==> config.mk <==
export PLATFORM = ihp-sg13g2
export DESIGN_NAME = mips_mult_div_unit
export DESIGN_NICKNAME = d
export VERILOG_FILES = /design/src/rtl/mips_pkg.sv /design/src/rtl/mdu_cond_negate.sv /design/src/rtl/mips_mult_div_unit.sv
export SDC_FILE = /design/constraint.sdc
export NUM_CORES = 1
export LEC_CHECK = 0
export ABC_CLOCK_PERIOD_IN_PS = 2330
export BUFFER_PORTS_ARGS = -buffer_cell sg13g2_buf_2
export CAP_MARGIN = 20
export CORE_MARGIN = 20
export CORE_UTILIZATION = 50
export CTS_CLUSTER_DIAMETER = 200
export DETAILED_ROUTE_END_ITERATION = 16
export GPL_ROUTABILITY_DRIVEN = 0
export PLACE_DENSITY = 0.77
export SLEW_MARGIN = 25
export SYNTH_ARGS = -nofsm -noshare
export SYNTH_HDL_FRONTEND = slang
export SYNTH_SLANG_ARGS = --single-unit
==> constraint.sdc <==
create_clock -name clk -period 2.33 [get_ports clk]
set_input_delay 0.3495 -clock clk [delete_from_list [all_inputs] [get_ports clk]]
set_output_delay 0.3495 -clock clk [all_outputs]
set_load 0.02 [all_outputs]
==> src/rtl/mips_pkg.sv <==
// mips_pkg: op codes, FSM states and default width shared by the MIPS multiply/divide unit.
// The DIV state exists only when MIPS_MDU_DIV_EN is defined.
package mips_pkg;
  localparam int MDU_WIDTH = 32;
  typedef enum logic [2:0] {
    OP_MULT  = 3'd0,
    OP_MULTU = 3'd1,
    OP_DIV   = 3'd2,
    OP_DIVU  = 3'd3,
    OP_MTHI  = 3'd4,
    OP_MTLO  = 3'd5
  } mdu_op_e;
  typedef enum logic [2:0] {
    S_IDLE,
    S_MUL,
`ifdef MIPS_MDU_DIV_EN
    S_DIV,
`endif
    S_FIX,
    S_DONE
  } mdu_state_e;
endpackage

==> src/rtl/mdu_cond_negate.sv <==
// mdu_cond_negate: two's-complement negate of in_i when neg_i is set, pass-through otherwise.
module mdu_cond_negate #(
  parameter int W = 32
) (
  input  logic         neg_i,
  input  logic [W-1:0] in_i,
  output logic [W-1:0] out_o
);
  assign out_o = neg_i ? -in_i : in_i;
endmodule

==> src/rtl/mips_mult_div_unit.sv <==
// mips_mult_div_unit: iterative MIPS HI/LO unit (MULT/MULTU/DIV/DIVU/MTHI/MTLO), WIDTH cycles per op.
// Define MIPS_MDU_DIV_EN to build the restoring divider; without it DIV/DIVU only flag div0.
module mips_mult_div_unit
  import mips_pkg::*;
#(
  parameter int WIDTH = MDU_WIDTH,
  parameter int CNT_W = $clog2(WIDTH) + 1
) (
  input  logic             clk,
  input  logic             reset,
  input  logic             start,
  input  logic [2:0]       op,
  input  logic [WIDTH-1:0] a,
  input  logic [WIDTH-1:0] b,
  input  logic             flush,
  output logic             busy,
  output logic             done,
  output logic             div0,
  output logic [WIDTH-1:0] hi,
  output logic [WIDTH-1:0] lo
);
  mdu_state_e state_q, state_d;
  logic [CNT_W-1:0] cnt_q, cnt_d;
  logic [2*WIDTH-1:0] acc_q, acc_d, prod_fix;
  logic [WIDTH-1:0] opd_q, opd_d, hi_q, hi_d, lo_q, lo_d, abs_a, abs_b;
  logic neg_q, neg_d, div0_q, div0_d;
  logic is_signed, sa, sb, accept, last;
  logic [WIDTH:0] mul_sum;

  assign is_signed = (op == OP_MULT) || (op == OP_DIV);
  assign sa = is_signed & a[WIDTH-1];
  assign sb = is_signed & b[WIDTH-1];
  assign accept = start && !flush && (op <= OP_MTLO) && (state_q == S_IDLE || state_q == S_DONE);
  assign last = cnt_q == CNT_W'(WIDTH - 1);
  assign mul_sum = {1'b0, acc_q[2*WIDTH-1:WIDTH]} + (acc_q[0] ? {1'b0, opd_q} : '0);

  mdu_cond_negate #(.W(WIDTH)) u_abs_a (.neg_i(sa), .in_i(a), .out_o(abs_a));
  mdu_cond_negate #(.W(WIDTH)) u_abs_b (.neg_i(sb), .in_i(b), .out_o(abs_b));
  mdu_cond_negate #(.W(2*WIDTH)) u_fix_prod (.neg_i(neg_q), .in_i(acc_q), .out_o(prod_fix));

`ifdef MIPS_MDU_DIV_EN
  logic rneg_q, rneg_d, isdiv_q, isdiv_d, bz_q, bz_d, div_ge;
  logic [WIDTH:0] div_trial;
  logic [WIDTH-1:0] quo_fix, rem_fix;
  // acc holds {partial remainder, remaining dividend bits / quotient bits}
  assign div_trial = acc_q[2*WIDTH-1:WIDTH-1] - {1'b0, opd_q};
  assign div_ge = !div_trial[WIDTH];
  mdu_cond_negate #(.W(WIDTH)) u_fix_quo (.neg_i(neg_q), .in_i(acc_q[WIDTH-1:0]), .out_o(quo_fix));
  mdu_cond_negate #(.W(WIDTH)) u_fix_rem (.neg_i(rneg_q), .in_i(acc_q[2*WIDTH-1:WIDTH]), .out_o(rem_fix));
`endif

  always_ff @(posedge clk or negedge reset) begin
    if (!reset) begin
      state_q <= S_IDLE;
      cnt_q <= '0;
      acc_q <= '0;
      opd_q <= '0;
      hi_q <= '0;
      lo_q <= '0;
      neg_q <= 1'b0;
      div0_q <= 1'b0;
`ifdef MIPS_MDU_DIV_EN
      rneg_q <= 1'b0;
      isdiv_q <= 1'b0;
      bz_q <= 1'b0;
`endif
    end else begin
      state_q <= state_d;
      cnt_q <= cnt_d;
      acc_q <= acc_d;
      opd_q <= opd_d;
      hi_q <= hi_d;
      lo_q <= lo_d;
      neg_q <= neg_d;
      div0_q <= div0_d;
`ifdef MIPS_MDU_DIV_EN
      rneg_q <= rneg_d;
      isdiv_q <= isdiv_d;
      bz_q <= bz_d;
`endif
    end
  end

  always_comb begin
    state_d = state_q;
    cnt_d = cnt_q;
    acc_d = acc_q;
    opd_d = opd_q;
    hi_d = hi_q;
    lo_d = lo_q;
    neg_d = neg_q;
    div0_d = div0_q;
`ifdef MIPS_MDU_DIV_EN
    rneg_d = rneg_q;
    isdiv_d = isdiv_q;
    bz_d = bz_q;
`endif
    if (flush) begin
      state_d = S_IDLE;
    end else if (accept) begin
      cnt_d = '0;
      neg_d = sa ^ sb;
      opd_d = abs_b;
      acc_d = {{WIDTH{1'b0}}, abs_a};
`ifdef MIPS_MDU_DIV_EN
      rneg_d = sa;
      isdiv_d = (op == OP_DIV) || (op == OP_DIVU);
      bz_d = b == '0;
`endif
      if (op == OP_MTHI) begin
        hi_d = a;
        div0_d = 1'b0;
        state_d = S_DONE;
      end else if (op == OP_MTLO) begin
        lo_d = a;
        div0_d = 1'b0;
        state_d = S_DONE;
      end else if (op == OP_MULT || op == OP_MULTU) begin
        state_d = S_MUL;
      end else begin
`ifdef MIPS_MDU_DIV_EN
        state_d = S_DIV;
`else
        div0_d = 1'b1;
        state_d = S_DONE;
`endif
      end
    end else if (state_q == S_MUL) begin
      acc_d = {mul_sum, acc_q[WIDTH-1:1]};
      cnt_d = cnt_q + CNT_W'(1);
      state_d = last ? S_FIX : S_MUL;
`ifdef MIPS_MDU_DIV_EN
    end else if (state_q == S_DIV) begin
      acc_d = {div_ge ? div_trial[WIDTH-1:0] : acc_q[2*WIDTH-2:WIDTH-1], acc_q[WIDTH-2:0], div_ge};
      cnt_d = cnt_q + CNT_W'(1);
      state_d = last ? S_FIX : S_DIV;
`endif
    end else if (state_q == S_FIX) begin
      {hi_d, lo_d} = prod_fix;
      div0_d = 1'b0;
`ifdef MIPS_MDU_DIV_EN
      if (isdiv_q) begin
        hi_d = rem_fix;
        lo_d = bz_q ? '1 : quo_fix;
        div0_d = bz_q;
      end
`endif
      state_d = S_DONE;
    end else if (state_q == S_DONE) begin
      state_d = S_IDLE;
    end
  end

  assign busy = !(state_q == S_IDLE || state_q == S_DONE);
  assign done = state_q == S_DONE;
  assign div0 = div0_q;
  assign hi = hi_q;
  assign lo = lo_q;
endmodule

==> ihp-sg13g2_excerpts/config.mk <==
# From ihp-sg13g2/config.mk (excerpt)
# A value set with ?= is a default, which the design's own settings replace.
export DONT_USE_CELLS += \
sg13g2_lgcp_1 \
sg13g2_sighold \
sg13g2_slgcp_1 \
sg13g2_dfrbp_2
export IO_PLACER_V ?= Metal2
export IO_PLACER_H ?= Metal3
export MIN_ROUTING_LAYER    ?= Metal2
export MAX_ROUTING_LAYER    ?= Metal5
==> ihp-sg13g2_excerpts/tech.lef <==
# From ihp-sg13g2/lef/sg13g2_tech.lef (excerpt)
LAYER Metal2
  TYPE ROUTING ;
  DIRECTION VERTICAL ;
  PITCH 0.48 ;
  WIDTH 0.20 ;
END Metal2
LAYER Metal3
  TYPE ROUTING ;
  DIRECTION HORIZONTAL ;
  PITCH 0.42 ;
  WIDTH 0.20 ;
END Metal3
LAYER Metal4
  TYPE ROUTING ;
  DIRECTION VERTICAL ;
  PITCH 0.48 ;
  WIDTH 0.20 ;
END Metal4
LAYER Metal5
  TYPE ROUTING ;
  DIRECTION HORIZONTAL ;
  PITCH 0.42 ;
  WIDTH 0.20 ;
END Metal5
# From ihp-sg13g2/lef/sg13g2_stdcell.lef (excerpt)
SITE CoreSite
  CLASS CORE ;
  SIZE 0.48 BY 3.78 ;
END CoreSite
==> ihp-sg13g2_excerpts/setRC.tcl <==
# From ihp-sg13g2/setRC.tcl (excerpt)
# kohm/um and pF/um, for estimates until the routed wires are extracted.
set_layer_rc -layer Metal2 -resistance 2.53519E-03 -capacitance 1.69121E-04
set_layer_rc -layer Metal3 -resistance 1.54329E-03 -capacitance 1.82832E-04
set_layer_rc -layer Metal4 -resistance 6.31424E-04 -capacitance 1.66454E-04
set_layer_rc -layer Metal5 -resistance 6.84051E-04 -capacitance 8.57431E-05
set_wire_rc -signal -resistance 2.07259E-03 -capacitance 1.73072E-04
set_wire_rc -clock -resistance 2.48603E-03 -capacitance 1.44812E-04
==> ihp-sg13g2_excerpts/cells.lib <==
/* An excerpt, not the whole library; the values are those that the flow read. It holds, for a
   selection of cell families, the type with the most total area after synthesis of the first run.
   It also covers part of the worst setup path after synthesis of the first run. Delay tables are
   given for some arcs of that path. Where several tables fit an arc's edges, the slowest sets its
   delay; tables that set no delay on this path are left out. Further tables are examples, with
   their first few index points only. Other cells, attributes and tables are omitted. */
/* ihp-sg13g2/lib/sg13g2_stdcell_typ_1p20V_25C.lib */
library (sg13g2_stdcell_typ_1p20V_25C) {
  delay_model : table_lookup;
  capacitive_load_unit (1,pf);
  leakage_power_unit : "1pW";
  time_unit : "1ns";
  voltage_unit : "1V";
  nom_temperature : 25;
  nom_voltage : 1.2;
  operating_conditions (sg13g2_stdcell_typ_1p20V_25C) {
    process : 1;
    temperature : 25;
    voltage : 1.2;
  }
  lu_table_template (TIMING_DELAY_7x7ds1) {
    variable_1 : input_net_transition;
    variable_2 : total_output_net_capacitance;
  }
  power_lut_template (passive_POWER_7x1ds1) {
    variable_1 : input_transition_time;
  }
  cell (sg13g2_buf_1) {
    area : 7.2576;
    cell_leakage_power : 110.317;
    pin (X) {
      direction : "output";
      function : "A";
    }
    pin (A) {
      direction : "input";
      capacitance : 0.00226339;
      rise_capacitance : 0.00229273;
      fall_capacitance : 0.00223405;
    }
  }
  cell (sg13g2_dfrbpq_1) {
    area : 48.9888;
    cell_leakage_power : 510.516;
    pin (Q) {
      direction : "output";
      function : "IQ";
      timing () {
        related_pin : "CLK";
        timing_sense : non_unate;
        timing_type : rising_edge;
        cell_fall (TIMING_DELAY_7x7ds1) {
          index_1 ("0.0186, 0.0966, 0.174, 0.3294, 0.6408, 1.263, 2.5074");
          index_2 ("0.001, 0.0234, 0.039, 0.0648, 0.108, 0.18, 0.3");
          values ( \
            "0.154285, 0.209118, 0.243731, 0.300859, 0.396453, 0.555453, 0.820278", \
            "0.191894, 0.246853, 0.281603, 0.338701, 0.434144, 0.593605, 0.857955", \
            "0.217177, 0.272107, 0.306819, 0.363899, 0.459339, 0.618299, 0.883161", \
            "0.253708, 0.308658, 0.343414, 0.400468, 0.495945, 0.654813, 0.919667", \
            "0.304544, 0.359502, 0.394272, 0.451322, 0.546755, 0.705678, 0.97054", \
            "0.373717, 0.428682, 0.463415, 0.520528, 0.615938, 0.774976, 1.03977", \
            "0.460282, 0.51517, 0.549932, 0.607023, 0.702482, 0.861511, 1.12629" \
          );
        }
      }
    }
    pin (CLK) {
      direction : "input";
      capacitance : 0.00276968;
      rise_capacitance : 0.00296935;
      fall_capacitance : 0.00253673;
      internal_power () {
        rise_power (passive_POWER_7x1ds1) {
          index_1 ("0.0186, 0.0966, 0.174");
          values ( \
            "0.0110468, 0.0106605, 0.0106869" \
          );
        }
      }
    }
    pin (D) {
      direction : "input";
      capacitance : 0.00141962;
      rise_capacitance : 0.00140953;
      fall_capacitance : 0.00142972;
    }
    pin (RESET_B) {
      direction : "input";
      capacitance : 0.00508666;
      rise_capacitance : 0.00509659;
      fall_capacitance : 0.00507838;
    }
    ff (IQ,IQN) {
      clear : "RESET_B'";
      clocked_on : "CLK";
      next_state : "D";
    }
  }
  cell (sg13g2_nand2_1) {
    area : 7.2576;
    cell_leakage_power : 81.2456;
    pin (Y) {
      direction : "output";
      function : "!(A*B)";
    }
    pin (A) {
      direction : "input";
      capacitance : 0.00288593;
      rise_capacitance : 0.00292764;
      fall_capacitance : 0.00284422;
    }
    pin (B) {
      direction : "input";
      capacitance : 0.00297812;
      rise_capacitance : 0.00309603;
      fall_capacitance : 0.0028602;
    }
  }
  cell (sg13g2_o21ai_1) {
    area : 9.072;
    cell_leakage_power : 126.64;
    pin (Y) {
      direction : "output";
      function : "!((A1+A2)*B1)";
    }
    pin (A1) {
      direction : "input";
      capacitance : 0.00337155;
      rise_capacitance : 0.00346418;
      fall_capacitance : 0.00327892;
    }
    pin (A2) {
      direction : "input";
      capacitance : 0.0033406;
      rise_capacitance : 0.00352754;
      fall_capacitance : 0.00315366;
    }
    pin (B1) {
      direction : "input";
      capacitance : 0.00320963;
      rise_capacitance : 0.00329962;
      fall_capacitance : 0.00311964;
    }
  }
  cell (sg13g2_xor2_1) {
    area : 14.5152;
    cell_leakage_power : 184.817;
    pin (X) {
      direction : "output";
      function : "(A^B)";
      timing () {
        related_pin : "B";
        timing_sense : positive_unate;
        timing_type : combinational;
        when : "!A";
        cell_rise (TIMING_DELAY_7x7ds1) {
          index_1 ("0.0186, 0.0966, 0.174, 0.3294, 0.6408, 1.263, 2.5074");
          index_2 ("0.001, 0.0234, 0.039, 0.0648, 0.108, 0.18, 0.3");
          values ( \
            "0.0748588, 0.203347, 0.292217, 0.440351, 0.688996, 1.10486, 1.79748", \
            "0.106176, 0.236836, 0.326459, 0.474968, 0.723575, 1.1395, 1.83238", \
            "0.127468, 0.258204, 0.347816, 0.496313, 0.745252, 1.16054, 1.85355", \
            "0.158904, 0.289961, 0.379787, 0.528071, 0.776976, 1.1926, 1.8856", \
            "0.203132, 0.33678, 0.426962, 0.574869, 0.823816, 1.23898, 1.93141", \
            "0.26273, 0.40308, 0.493507, 0.641577, 0.890709, 1.30495, 1.99694", \
            "0.338786, 0.497061, 0.586137, 0.734581, 0.983348, 1.39776, 2.08997" \
          );
        }
      }
    }
    pin (A) {
      direction : "input";
      capacitance : 0.00574527;
      rise_capacitance : 0.00581365;
      fall_capacitance : 0.00567688;
    }
    pin (B) {
      direction : "input";
      capacitance : 0.00513561;
      rise_capacitance : 0.00521677;
      fall_capacitance : 0.00505445;
    }
  }
}
; ---- After elaboration in Yosys (flattened, before gate mapping)
; Index checks and enable logic that the tools add are counted.
[word_totals]
register_bits = 171
latchBits = 0
ram_bits = 0
rom_bits = 0
output_inout_bits = 67
word_cells = 81
n_memories = 0
[op_classes]
n_addsub = 5
n_mul = 0
div = 0
order_cmp = 1
n_eq_ne = 13
shift = 0
muxes = 32
bitwise = 4
reduce_logical = 18
[op_table]
columns = cell, n
row1 = 2-to-1 mux 32 bit, 12
row2 = 2-to-1 mux 64 bit, 3
row3 = negation 32 bit, 2
row4 = negation 64 bit, 1
row5 = adder 32 x 32 -> 33 bit, 1
row6 = 2-to-1 mux 3 bit, 5
row7 = 2-to-1 mux 6 bit, 2
row8 = equality test 3 x 2 -> 1 bit (second input constant), 3
row9 = 2-to-1 mux 2 bit, 4
row10 = AND reduction 4 bit, 2
row11 = adder 6 x 1 -> 6 bit (second input constant), 1
row12 = equality test 3 x 1 -> 1 bit (second input constant), 2
row13 = equality test 3 bit (second input constant), 2
row14 = equality test 6 x 5 -> 1 bit (second input constant), 1
row15 = zero test 3 bit, 2
row16 = 2-to-1 mux 1 bit, 6
row17 = AND reduction 5 bit, 1
row18 = nonzero test 5 bit, 1
row19 = inequality test 2 x 1 -> 1 bit (second input constant), 2
row20 = inequality test 2 bit (second input constant), 2
row21 = inequality test 4 bit (second input constant), 1
row22 = AND reduction 2 bit, 2
row23 = nonzero test 2 bit, 2
row24 = less-or-equal comparator 3 bit (second input constant), 1
row25 = other kinds (6), 12

; ---- Depth between registers and ports, before layout
; Gate-level depths: netlist of the first run.
[logic_depth]
depth_word = 7
depth_mapped = 19
mapped_depth_nobuf = 12

; ---- Cells and area by module
; From an unflattened synthesis of the first run, not the netlist that was laid out.
[unflattened]
hier_cells = 1751
hier_area_um2 = 23960.7
[modules_own_cells]
columns = module, instances, cells_per_inst, area_each_um2
row1 = mips_mult_div_unit, 1, 1268, 18860.5
row2 = mdu_cond_negate at u_fix_prod, 1, 291, 2970.2
row3 = mdu_cond_negate at u_abs_a ..., 2, 96, 1065.1

; ---- Worst setup path before layout of the first run
; OpenSTA, ideal clock, no wires.
[synth_path]
path_kind = register -> register
from = register acc_q[0]
to = register hi_q[31] (netlist: hi[31])
setup_ns = 0.132
arrival_ns = 2.334
required_ns = 2.198
slack_ns = -0.136
stages_incl_launch_ff = 20
n_path_buf = 7
synth_period_minus_slack_ns = 2.466
path_cell_list = dfrbpq_1 buf_4 or4_1 buf_4 or4_1 buf_4 nor4_2 nand4_1 buf_4 or4_1 buf_4 or4_1 buf_2 or3_1 buf_2 nor3_2 nand2_2 o21ai_1 xor2_1 a21oi_1
[synth_via]
elab_chain_len = 5
[synth_lines]
columns = item, line_no
row1 = "start, declared", mips_mult_div_unit.sv:24  ; logic [2*WIDTH-1:0] acc_q, acc_d, prod_fix;
row2 = "start signal, assigned", mips_mult_div_unit.sv:56  ; acc_q <= '0;
row3 = "start signal, assigned", mips_mult_div_unit.sv:70  ; acc_q <= acc_d;
row4 = negation 64 bit, mdu_cond_negate.sv:9  ; assign out_o = neg_i ? -in_i : in_i;
row5 = 2-to-1 mux 64 bit, mdu_cond_negate.sv:9
row6 = 2-to-1 mux 32 bit, mips_mult_div_unit.sv:138  ; end else if (state_q == S_FIX) begin
row7 = 2-to-1 mux 32 bit, mips_mult_div_unit.sv:128  ; end else if (state_q == S_MUL) begin
row8 = 2-to-1 mux 32 bit, mips_mult_div_unit.sv:100  ; end else if (accept) begin
row9 = "end signal, assigned", mips_mult_div_unit.sv:72  ; hi_q <= hi_d;
row10 = "end, declared", mips_mult_div_unit.sv:25  ; logic [WIDTH-1:0] opd_q, opd_d, hi_q, hi_d, lo_q, lo_d, abs_a, abs_b;
; No other way between the ends. The select of a mux whose other input is x is not followed.
; A chain may end at the register's enable or synchronous reset.

; ---- Worst setup path in the final report of the first run
; Same ends and word-level chain as after synthesis.

; ---- Cells and area after synthesis of the first run, for the excerpt's cell types
[synth_cell_usage]
columns = cell_type, n, total_area_um2
row1 = dfrbpq_1, 170, 8328.1
row2 = o21ai_1, 240, 2177.3
row3 = buf_1, 221, 1603.9
row4 = xor2_1, 103, 1495.1
row5 = nand2_1, 203, 1473.3
row6 = types not in the excerpt (27), 778, 8153.2
row7 = all cells, 1715, 23230.9

; ---- Slew, load and delay along the worst setup path after synthesis of the first run
; OpenSTA, ideal clock, no wires.
[synth_path_start]
path_kind = register -> register
launch_clock_arrival_ns = 0.0000
[synth_path_arcs]
columns = cell_type, pins, edge_in_out, input_transition_ns, fanout, load_pF, arc_delay_ns, t_out_ns
row1 = dfrbpq_1, CLK->Q, rise->fall, 0.0000, 1, 0.0036, 0.1515, 0.1515
row2 = buf_4, A->X, fall->fall, 0.0218, 5, 0.0137, 0.0728, 0.2243
row3 = or4_1, A->X, fall->fall, 0.0257, 1, 0.0036, 0.1986, 0.4229
row4 = buf_4, A->X, fall->fall, 0.0438, 4, 0.0109, 0.0815, 0.5044
row5 = or4_1, C->X, fall->fall, 0.0245, 1, 0.0036, 0.1780, 0.6824
row6 = buf_4, A->X, fall->fall, 0.0438, 5, 0.0156, 0.0848, 0.7672
row7 = nor4_2, C->Y, fall->rise, 0.0279, 4, 0.0117, 0.1588, 0.9260
row8 = nand4_1, A->Y, rise->fall, 0.1613, 1, 0.0036, 0.1212, 1.0472
row9 = buf_4, A->X, fall->fall, 0.0986, 7, 0.0202, 0.1140, 1.1613
row10 = or4_1, C->X, fall->fall, 0.0329, 1, 0.0036, 0.1808, 1.3420
row11 = buf_4, A->X, fall->fall, 0.0440, 5, 0.0142, 0.0839, 1.4259
row12 = or4_1, B->X, fall->fall, 0.0269, 1, 0.0026, 0.1902, 1.6162
row13 = buf_2, A->X, fall->fall, 0.0409, 3, 0.0083, 0.0813, 1.6975
row14 = or3_1, C->X, fall->fall, 0.0271, 1, 0.0026, 0.1210, 1.8185
row15 = buf_2, A->X, fall->fall, 0.0337, 3, 0.0114, 0.0821, 1.9006
row16 = nor3_2, C->Y, fall->rise, 0.0313, 2, 0.0090, 0.0862, 1.9868
row17 = nand2_2, B->Y, rise->fall, 0.1014, 2, 0.0060, 0.0706, 2.0575
row18 = o21ai_1, A2->Y, fall->rise, 0.0431, 1, 0.0052, 0.0978, 2.1553
row19 = xor2_1, B->X, rise->rise, 0.0947, 1, 0.0031, 0.1176, 2.2730
row20 = a21oi_1, A2->Y, rise->fall, 0.0596, 1, 0.0014, 0.0608, 2.3337
[synth_capture]
arrival_ns = 2.3337
required_ns = 2.1978
slack_ns = -0.1360

==> flow_metrics.env, run 1 <==
export IMPL_antennaDiodeCount=0
export IMPL_critical_path_class="register to register"
export IMPL_cts_htree_levels=5
export IMPL_place_inst=1839
export IMPL_area_growth_pct=12.4
export IMPL_post_synthesis_sequential_element_count=170
export IMPL_hold_slack_ns=0.156
export IMPL_ioPinCount=138
export IMPL_number_of_buffers_inserted_during_clock_tree_synthesis=49
export IMPL_synthDominantAreaCellType="sg13g2_dfrbpq_1"
export IMPL_path_clk_slew_ns=0.03
export IMPL_drt_drc_violations_left=0
export IMPL_post_layout_nonfiller_instances=1915
export IMPL_clkSinkCount=170
export IMPL_route_detailed_wl_per_inst_um=26.5
export IMPL_cap_viol_max_count=0
export IMPL_netlist_area_um2=23200
export IMPL_timing_critical_path_from_type="register"
export IMPL_wirelength_um=50700
export IMPL_number_of_setup_violations_in_the_final_report=0
export IMPL_failed_checks="fanout limit"
export IMPL_worst_slew_margin_rel=0.836
export IMPL_rows=56
export IMPL_max_clock_freq_ghz=0.445
export IMPL_antenna_violating_nets_post_route=0
export IMPL_synth_cell_types=32
export IMPL_netlist_top_cells_area="sg13g2_dfrbpq_1 36%, sg13g2_o21ai_1 9.4%, sg13g2_buf_1 6.9%"
export IMPL_most_common_cell_in_the_netlist="sg13g2_o21ai_1"
export IMPL_hold_viol=0
export IMPL_first_global_vias=11741
export IMPL_synthesis_area_per_instance_um2=13.5
export IMPL_clk_insertion_delay_late_ns=0.39
export IMPL_cts_buffer_depth=3
export IMPL_drive_above_1_share=0.122
export IMPL_ys_top_cells_by_count="240 x sg13g2_o21ai_1, 221 x sg13g2_buf_1, 203 x sg13g2_nand2_1"
export IMPL_num_fill_cells=2469
export IMPL_finClkSkew_ns=0.0273
export IMPL_number_of_detailed_routing_iterations_run_before_antenna_repair=5
export IMPL_viasPerCell=6.36
export IMPL_slew_viol_final=0
export IMPL_grt_first_pass_wirelength_um=78100
export IMPL_number_of_antenna_violations_at_the_first_check_in_global_routing=0
export IMPL_design_final_nets=1978
export IMPL_status="complete, but fails checks"
export IMPL_initial_core_util=0.510
export IMPL_synth_flop_cell="sg13g2_dfrbpq_1"
export IMPL_route_vias_total=12170
export IMPL_path_max_fanout=3
export IMPL_dp_hpwl_um=40800
export IMPL_number_of_cells_produced_by_synthesis=1715
export IMPL_grt_start_max_net_pins=17
export IMPL_taps=0
export IMPL_placed_area_um2=24300
export IMPL_reg2regPathDepth=12
export IMPL_timing_critical_path_arrival_ns=2.47
export IMPL_detailedRoute_firstIterationViolations=677
export IMPL_core_area_um2=45500
export IMPL_layout_cell_area_non_filler_um2=26100
export IMPL_total_power_mw=14.6
export IMPL_grt_use_total=0.100
export IMPL_syn_num_nets=1786
export IMPL_irDropWorstVdd_mv=15.6
export IMPL_power_leakage_nw=1370
export IMPL_final_period_utilization=0.964
export IMPL_final_min_clock_period_ns=2.25
export IMPL_pwr_density_cell_nw_per_um2=560
export IMPL_die_height_um=256
export IMPL_floorplan_die_area_um2=65300
export IMPL_unrepaired_setup_endpoints_after_global_routing="yes"
export IMPL_postCtsHoldBufs=0
export IMPL_die_width_um=256
export IMPL_max_slew_worst_pin_slew_ns=0.412
export IMPL_critPathCaptureType="register"
export IMPL_worstHoldPathCells=2
export IMPL_cts_root_buffer="sg13g2_buf_8"
export IMPL_share_of_synthesized_area_occupied_by_flip_flops_and_latches=0.358
export IMPL_grt_remaining_overflow=0
export IMPL_yosys_area_top_type_share=0.358
export IMPL_port_buffer_count=137
export IMPL_yosysWarningCount=1
export IMPL_drv_fanout=1
export IMPL_critical_path_required_ns=2.56
export IMPL_cts_tree="built"
export IMPL_min_path_type="input pin to register"
## worst paths after layout
kind                          start         end  slack (ns)
max                        acc_q[0]      hi[31]        0.08
max reg2reg                acc_q[0]      hi[31]        0.08
min reg2reg                  lo[26]      lo[26]        0.28
min                           flush  state_q[0]        0.16
min in group asynchronous     reset   acc_q[56]        0.41
max in group asynchronous     reset      lo[25]        1.37
## layer usage
layer	vias up	wire length (um)	GRT usage
Metal5	-	55	0
Metal4	4	2450	0.00386
Metal3	436	22900	0.164
Metal2	5537	25300	0.242
Metal1	6193	-	-
## stage by stage
stage | utilization | setup TNS [ns] | worst slack, ns
after global placement | 0.534 | 0 | 0.0732
after floorplan | - | -0.137 | -0.107
after global routing | 0.574 | -0.194 | -0.0834
after detailed placement | 0.534 | 0 | 0.0119
after CTS | 0.568 | 0 | 0.0333
final | 0.574 | 0 | 0.0832
## where the power goes
part           internal (mW)  total [mW]  switching (mW)
sequential              5.69        6.58           0.894
combinational           2.16        5.01            2.85
clock                   2.05        3.03           0.976
## state kept, by name, indices dropped and copies added, names as in the netlist
register	count
acc_q	64
cnt_q	6
div0	1
hi	32
lo	32
neg_q	1
opd_q	32
state_q	2
## worst max-delay path: stages, from the launching register on
cell and delay (ns):
sg13g2_dfrbpq_2 0.18, sg13g2_or4_1 0.21, sg13g2_or4_1 0.21, sg13g2_nor4_2 0.18
sg13g2_nand4_1 0.17, sg13g2_or4_1 0.23, sg13g2_or4_1 0.20, sg13g2_or3_1 0.20
sg13g2_nor3_2 0.12, sg13g2_nand2_2 0.07, sg13g2_o21ai_1 0.11, sg13g2_xor2_1 0.13
sg13g2_a21oi_1 0.07
## kinds of logic after synthesis
kind of cell | share of synthesized area
muxes | 0.0445
AOI/OAI and AO/OA | 0.164
DFF | 0.358
xor gates and xnor gates | 0.119
buffers and inverters | 0.0901
and+or+nand+nor | 0.224
## repair_timing
item	CTS	global route
pin swaps	0	27
resized for setup	1	31
setup buffers	0	17
setup endpoints to repair	2	16
## cell type report
| type | instances | area (um2) | share of cell area |
|---|---|---|---|
| inverter | 47 | 261 | 0.0100 |
| clock inverter | 10 | 54.4 | 0.00208 |
| multi-input combinational | 1257 | 12900 | 0.492 |
| sequential | 170 | 8340 | 0.319 |
| timing repair buffer | 382 | 3100 | 0.119 |
| clock buffer | 49 | 1500 | 0.0576 |
## layout by cell type (no fill, tap or decap), types with 43 or more instances in the layout
cell	instances
sg13g2_a21oi_1	117
sg13g2_and2_1	43
sg13g2_buf_1	224
sg13g2_buf_2	153
sg13g2_dfrbpq_1	163
sg13g2_inv_1	56
sg13g2_mux2_1	57
sg13g2_nand2_1	201
sg13g2_nand3_1	61
sg13g2_nor2_1	126
sg13g2_o21ai_1	240
sg13g2_xnor2_1	87
sg13g2_xor2_1	103
Power figures use the tool's default switching activity.
==> run 2: changes to the inputs <==
Settings changed: CELL_PAD_IN_SITES_DETAIL_PLACEMENT from default to 1, CELL_PAD_IN_SITES_GLOBAL_PLACEMENT from default to 1, CORE_UTILIZATION 50 to 43, PLACE_DENSITY 0.77 to 0.83.
==> flow_metrics.env, run 2 (synthesis gave the netlist of run 1 again) <==
export IMPL_crit_path_top_delay_cell="sg13g2_or4_1"
export IMPL_total_negative_setup_slacks_ns=-0.0483
export IMPL_viasPerCell=6.52
export IMPL_layout_cells_most_common_list="240 x sg13g2_o21ai_1, 234 x sg13g2_buf_1, 201 x sg13g2_nand2_1"
export IMPL_path_max_fanout=4
export IMPL_num_fill_cells=3782
export IMPL_max_clock_freq_ghz=0.420
export IMPL_floorplan_die_area_um2=74200
export IMPL_critPathCaptureType="register"
export IMPL_first_global_vias=12694
export IMPL_commonest_non_fill_non_tap_cell_in_the_layout="sg13g2_o21ai_1"
export IMPL_drv_fanout=1
export IMPL_timing_critical_path_arrival_ns=2.61
export IMPL_unrepaired_setup_endpoints_after_global_routing="yes"
export IMPL_detailedRoute_firstIterationViolations=818
export IMPL_total_power_mw=14.9
export IMPL_irDropWorstVdd_mv=9.67
export IMPL_drive_above_1_share=0.126
export IMPL_rows=60
export IMPL_largest_register="acc_q"
export IMPL_post_layout_utilization_of_the_core=0.501
export IMPL_placed_area_um2=24400
export IMPL_cts_tree="built"
export IMPL_cts_buffer_depth=3
export IMPL_critical_path_n_buffers_inverters=1
export IMPL_die_height_um=272
export IMPL_critical_path_required_ns=2.56
export IMPL_crit_path_frequent_cell="sg13g2_or4_1"
export IMPL_status="complete, but fails checks"
export IMPL_wl_metal2_um=31100
export IMPL_number_of_buffers_inserted_during_clock_tree_synthesis=49
export IMPL_min_path_type="input pin to register"
export IMPL_comb_power_share=0.349
export IMPL_flip_flop_count_of_the_largest_register_all_copies_and_words_added=64
export IMPL_number_of_setup_violations_in_the_final_report=1
export IMPL_route_vias_total=12595
export IMPL_failed_checks="fanout limit, setup timing"
export IMPL_post_layout_nonfiller_instances=1933
export IMPL_antenna_violating_nets_post_route=0
export IMPL_pwr_density_cell_nw_per_um2=567
export IMPL_area_growth_pct=13.4
export IMPL_taps=0
export IMPL_worst_slew_margin_rel=0.749
export IMPL_route_detailed_wl_per_inst_um=30.9
export IMPL_netSwitchingFraction=0.334
export IMPL_wirelength_um=59700
export IMPL_place_inst=1846
export IMPL_max_slew_worst_pin_slew_ns=0.629
export IMPL_power_leakage_nw=1580
export IMPL_drt_drc_violations_left=0
export IMPL_pre_cts_ws_ns=-0.113
export IMPL_hold_slack_ns=0.152
export IMPL_grt_start_max_net_pins=17
export IMPL_initial_core_util=0.442
export IMPL_cts_root_buffer="sg13g2_buf_8"
export IMPL_grt_remaining_overflow=0
export IMPL_number_of_detailed_routing_iterations_run_before_antenna_repair=5
export IMPL_number_of_antenna_violations_at_the_first_check_in_global_routing=0
export IMPL_clk_insertion_delay_late_ns=0.38
export IMPL_core_area_um2=52600
export IMPL_postCtsHoldBufs=0
export IMPL_layout_cell_area_non_filler_um2=26300
export IMPL_fin_ws_ns=-0.0483
export IMPL_timing_critical_path_from_type="register"
export IMPL_crit_path_max_incr_delay_ns=0.25
export IMPL_hold_viol=0
export IMPL_wl_metal3_um=25700
export IMPL_die_width_um=272
export IMPL_final_period_utilization=1.02
export IMPL_grt_first_pass_wirelength_um=89900
export IMPL_intPower_mw=9.93
export IMPL_metal4WireLength_um=2860
export IMPL_clkPwrFrac=0.206
export IMPL_cp_cell_sequence="or4_1 > or4_1 > nor4_2 > buf_1 > nand4_1 > or4_1 > or4_1 > or3_1 > nor3_2 > nand2_2 > o21ai_1 > xor2_1 > a21oi_1"
export IMPL_design_final_nets=1996
export IMPL_grt_use_total=0.103
export IMPL_critical_path_class="register to register"
export IMPL_dp_hpwl_um=46400
export IMPL_final_min_clock_period_ns=2.38
export IMPL_cts_htree_levels=5
export IMPL_power_share_of_the_sequential_group=0.445
export IMPL_antennaDiodeCount=0
export IMPL_path_clk_slew_ns=0.03
export IMPL_clkSinkCount=170
export IMPL_port_buffer_count=137
export IMPL_worst_path_dominant_cell_family="simple AND/OR/NAND/NOR gates"
export IMPL_finClkSkew_ns=0.0196
export IMPL_cap_viol_max_count=0
export IMPL_slew_viol_final=0
export IMPL_power_net_switching_mw=4.99
export IMPL_ioPinCount=138
run 2: cell types whose count changed in the layout (fill, tap and decap cells not counted), sizes merged:
cell / previous run / this run
buf: 431 / 449
run 2: power by group through the flow:
stage | logic (mW) | clock network (mW) | registers [mW]
floorplan | 3.76 | 0 | 6.22
global placement | 4.81 | 0 | 6.58
detailed placement | 4.98 | 0 | 6.65
CTS | 5.07 | 3.08 | 6.63
global route | 5.71 | 3.22 | 6.78
finish | 5.21 | 3.08 | 6.64
run 2: final timing paths:
path / start / end / slack (ns) / cells after the start
max in group asynchronous: reset / hi[19] / 1.36 / 4
hold reg to reg: lo[22] / lo[22] / 0.28 / 2
min in group asynchronous: reset / acc_q[41] / 0.27 / 1
setup reg to reg: acc_q[16] / hi[31] / -0.05 / 13
setup / recovery: acc_q[16] / hi[31] / -0.05 / 13
hold / removal: flush / state_q[0] / 0.15 / 2
run 2: repair_timing:
item | 4_1_cts | 5_1_grt
setup buffers | 15 | 19
setup endpoints to repair | 5 | 18
endpoints found under the hold margin | 0 | 0
pin swaps | 7 | 28
resized for setup | 5 | 26
run 2: per-layer routing:
layer   global-route usage  share of wire  vias up
Metal5                   0         0.0011        -
Metal4             0.00344          0.048       10
Metal3               0.159           0.43      401
Metal2               0.260           0.52     5938
Metal1                   -              -     6246
run 2: layout make-up:
type	instances	area, um2	share of cell area
clock buffer	49	1500	0.0571
inverter	47	256	0.00971
timing repair buffer	400	3310	0.126
sequential	170	8330	0.316
multi-input combinational	1257	12900	0.489
clock inverter	10	54.4	0.00207
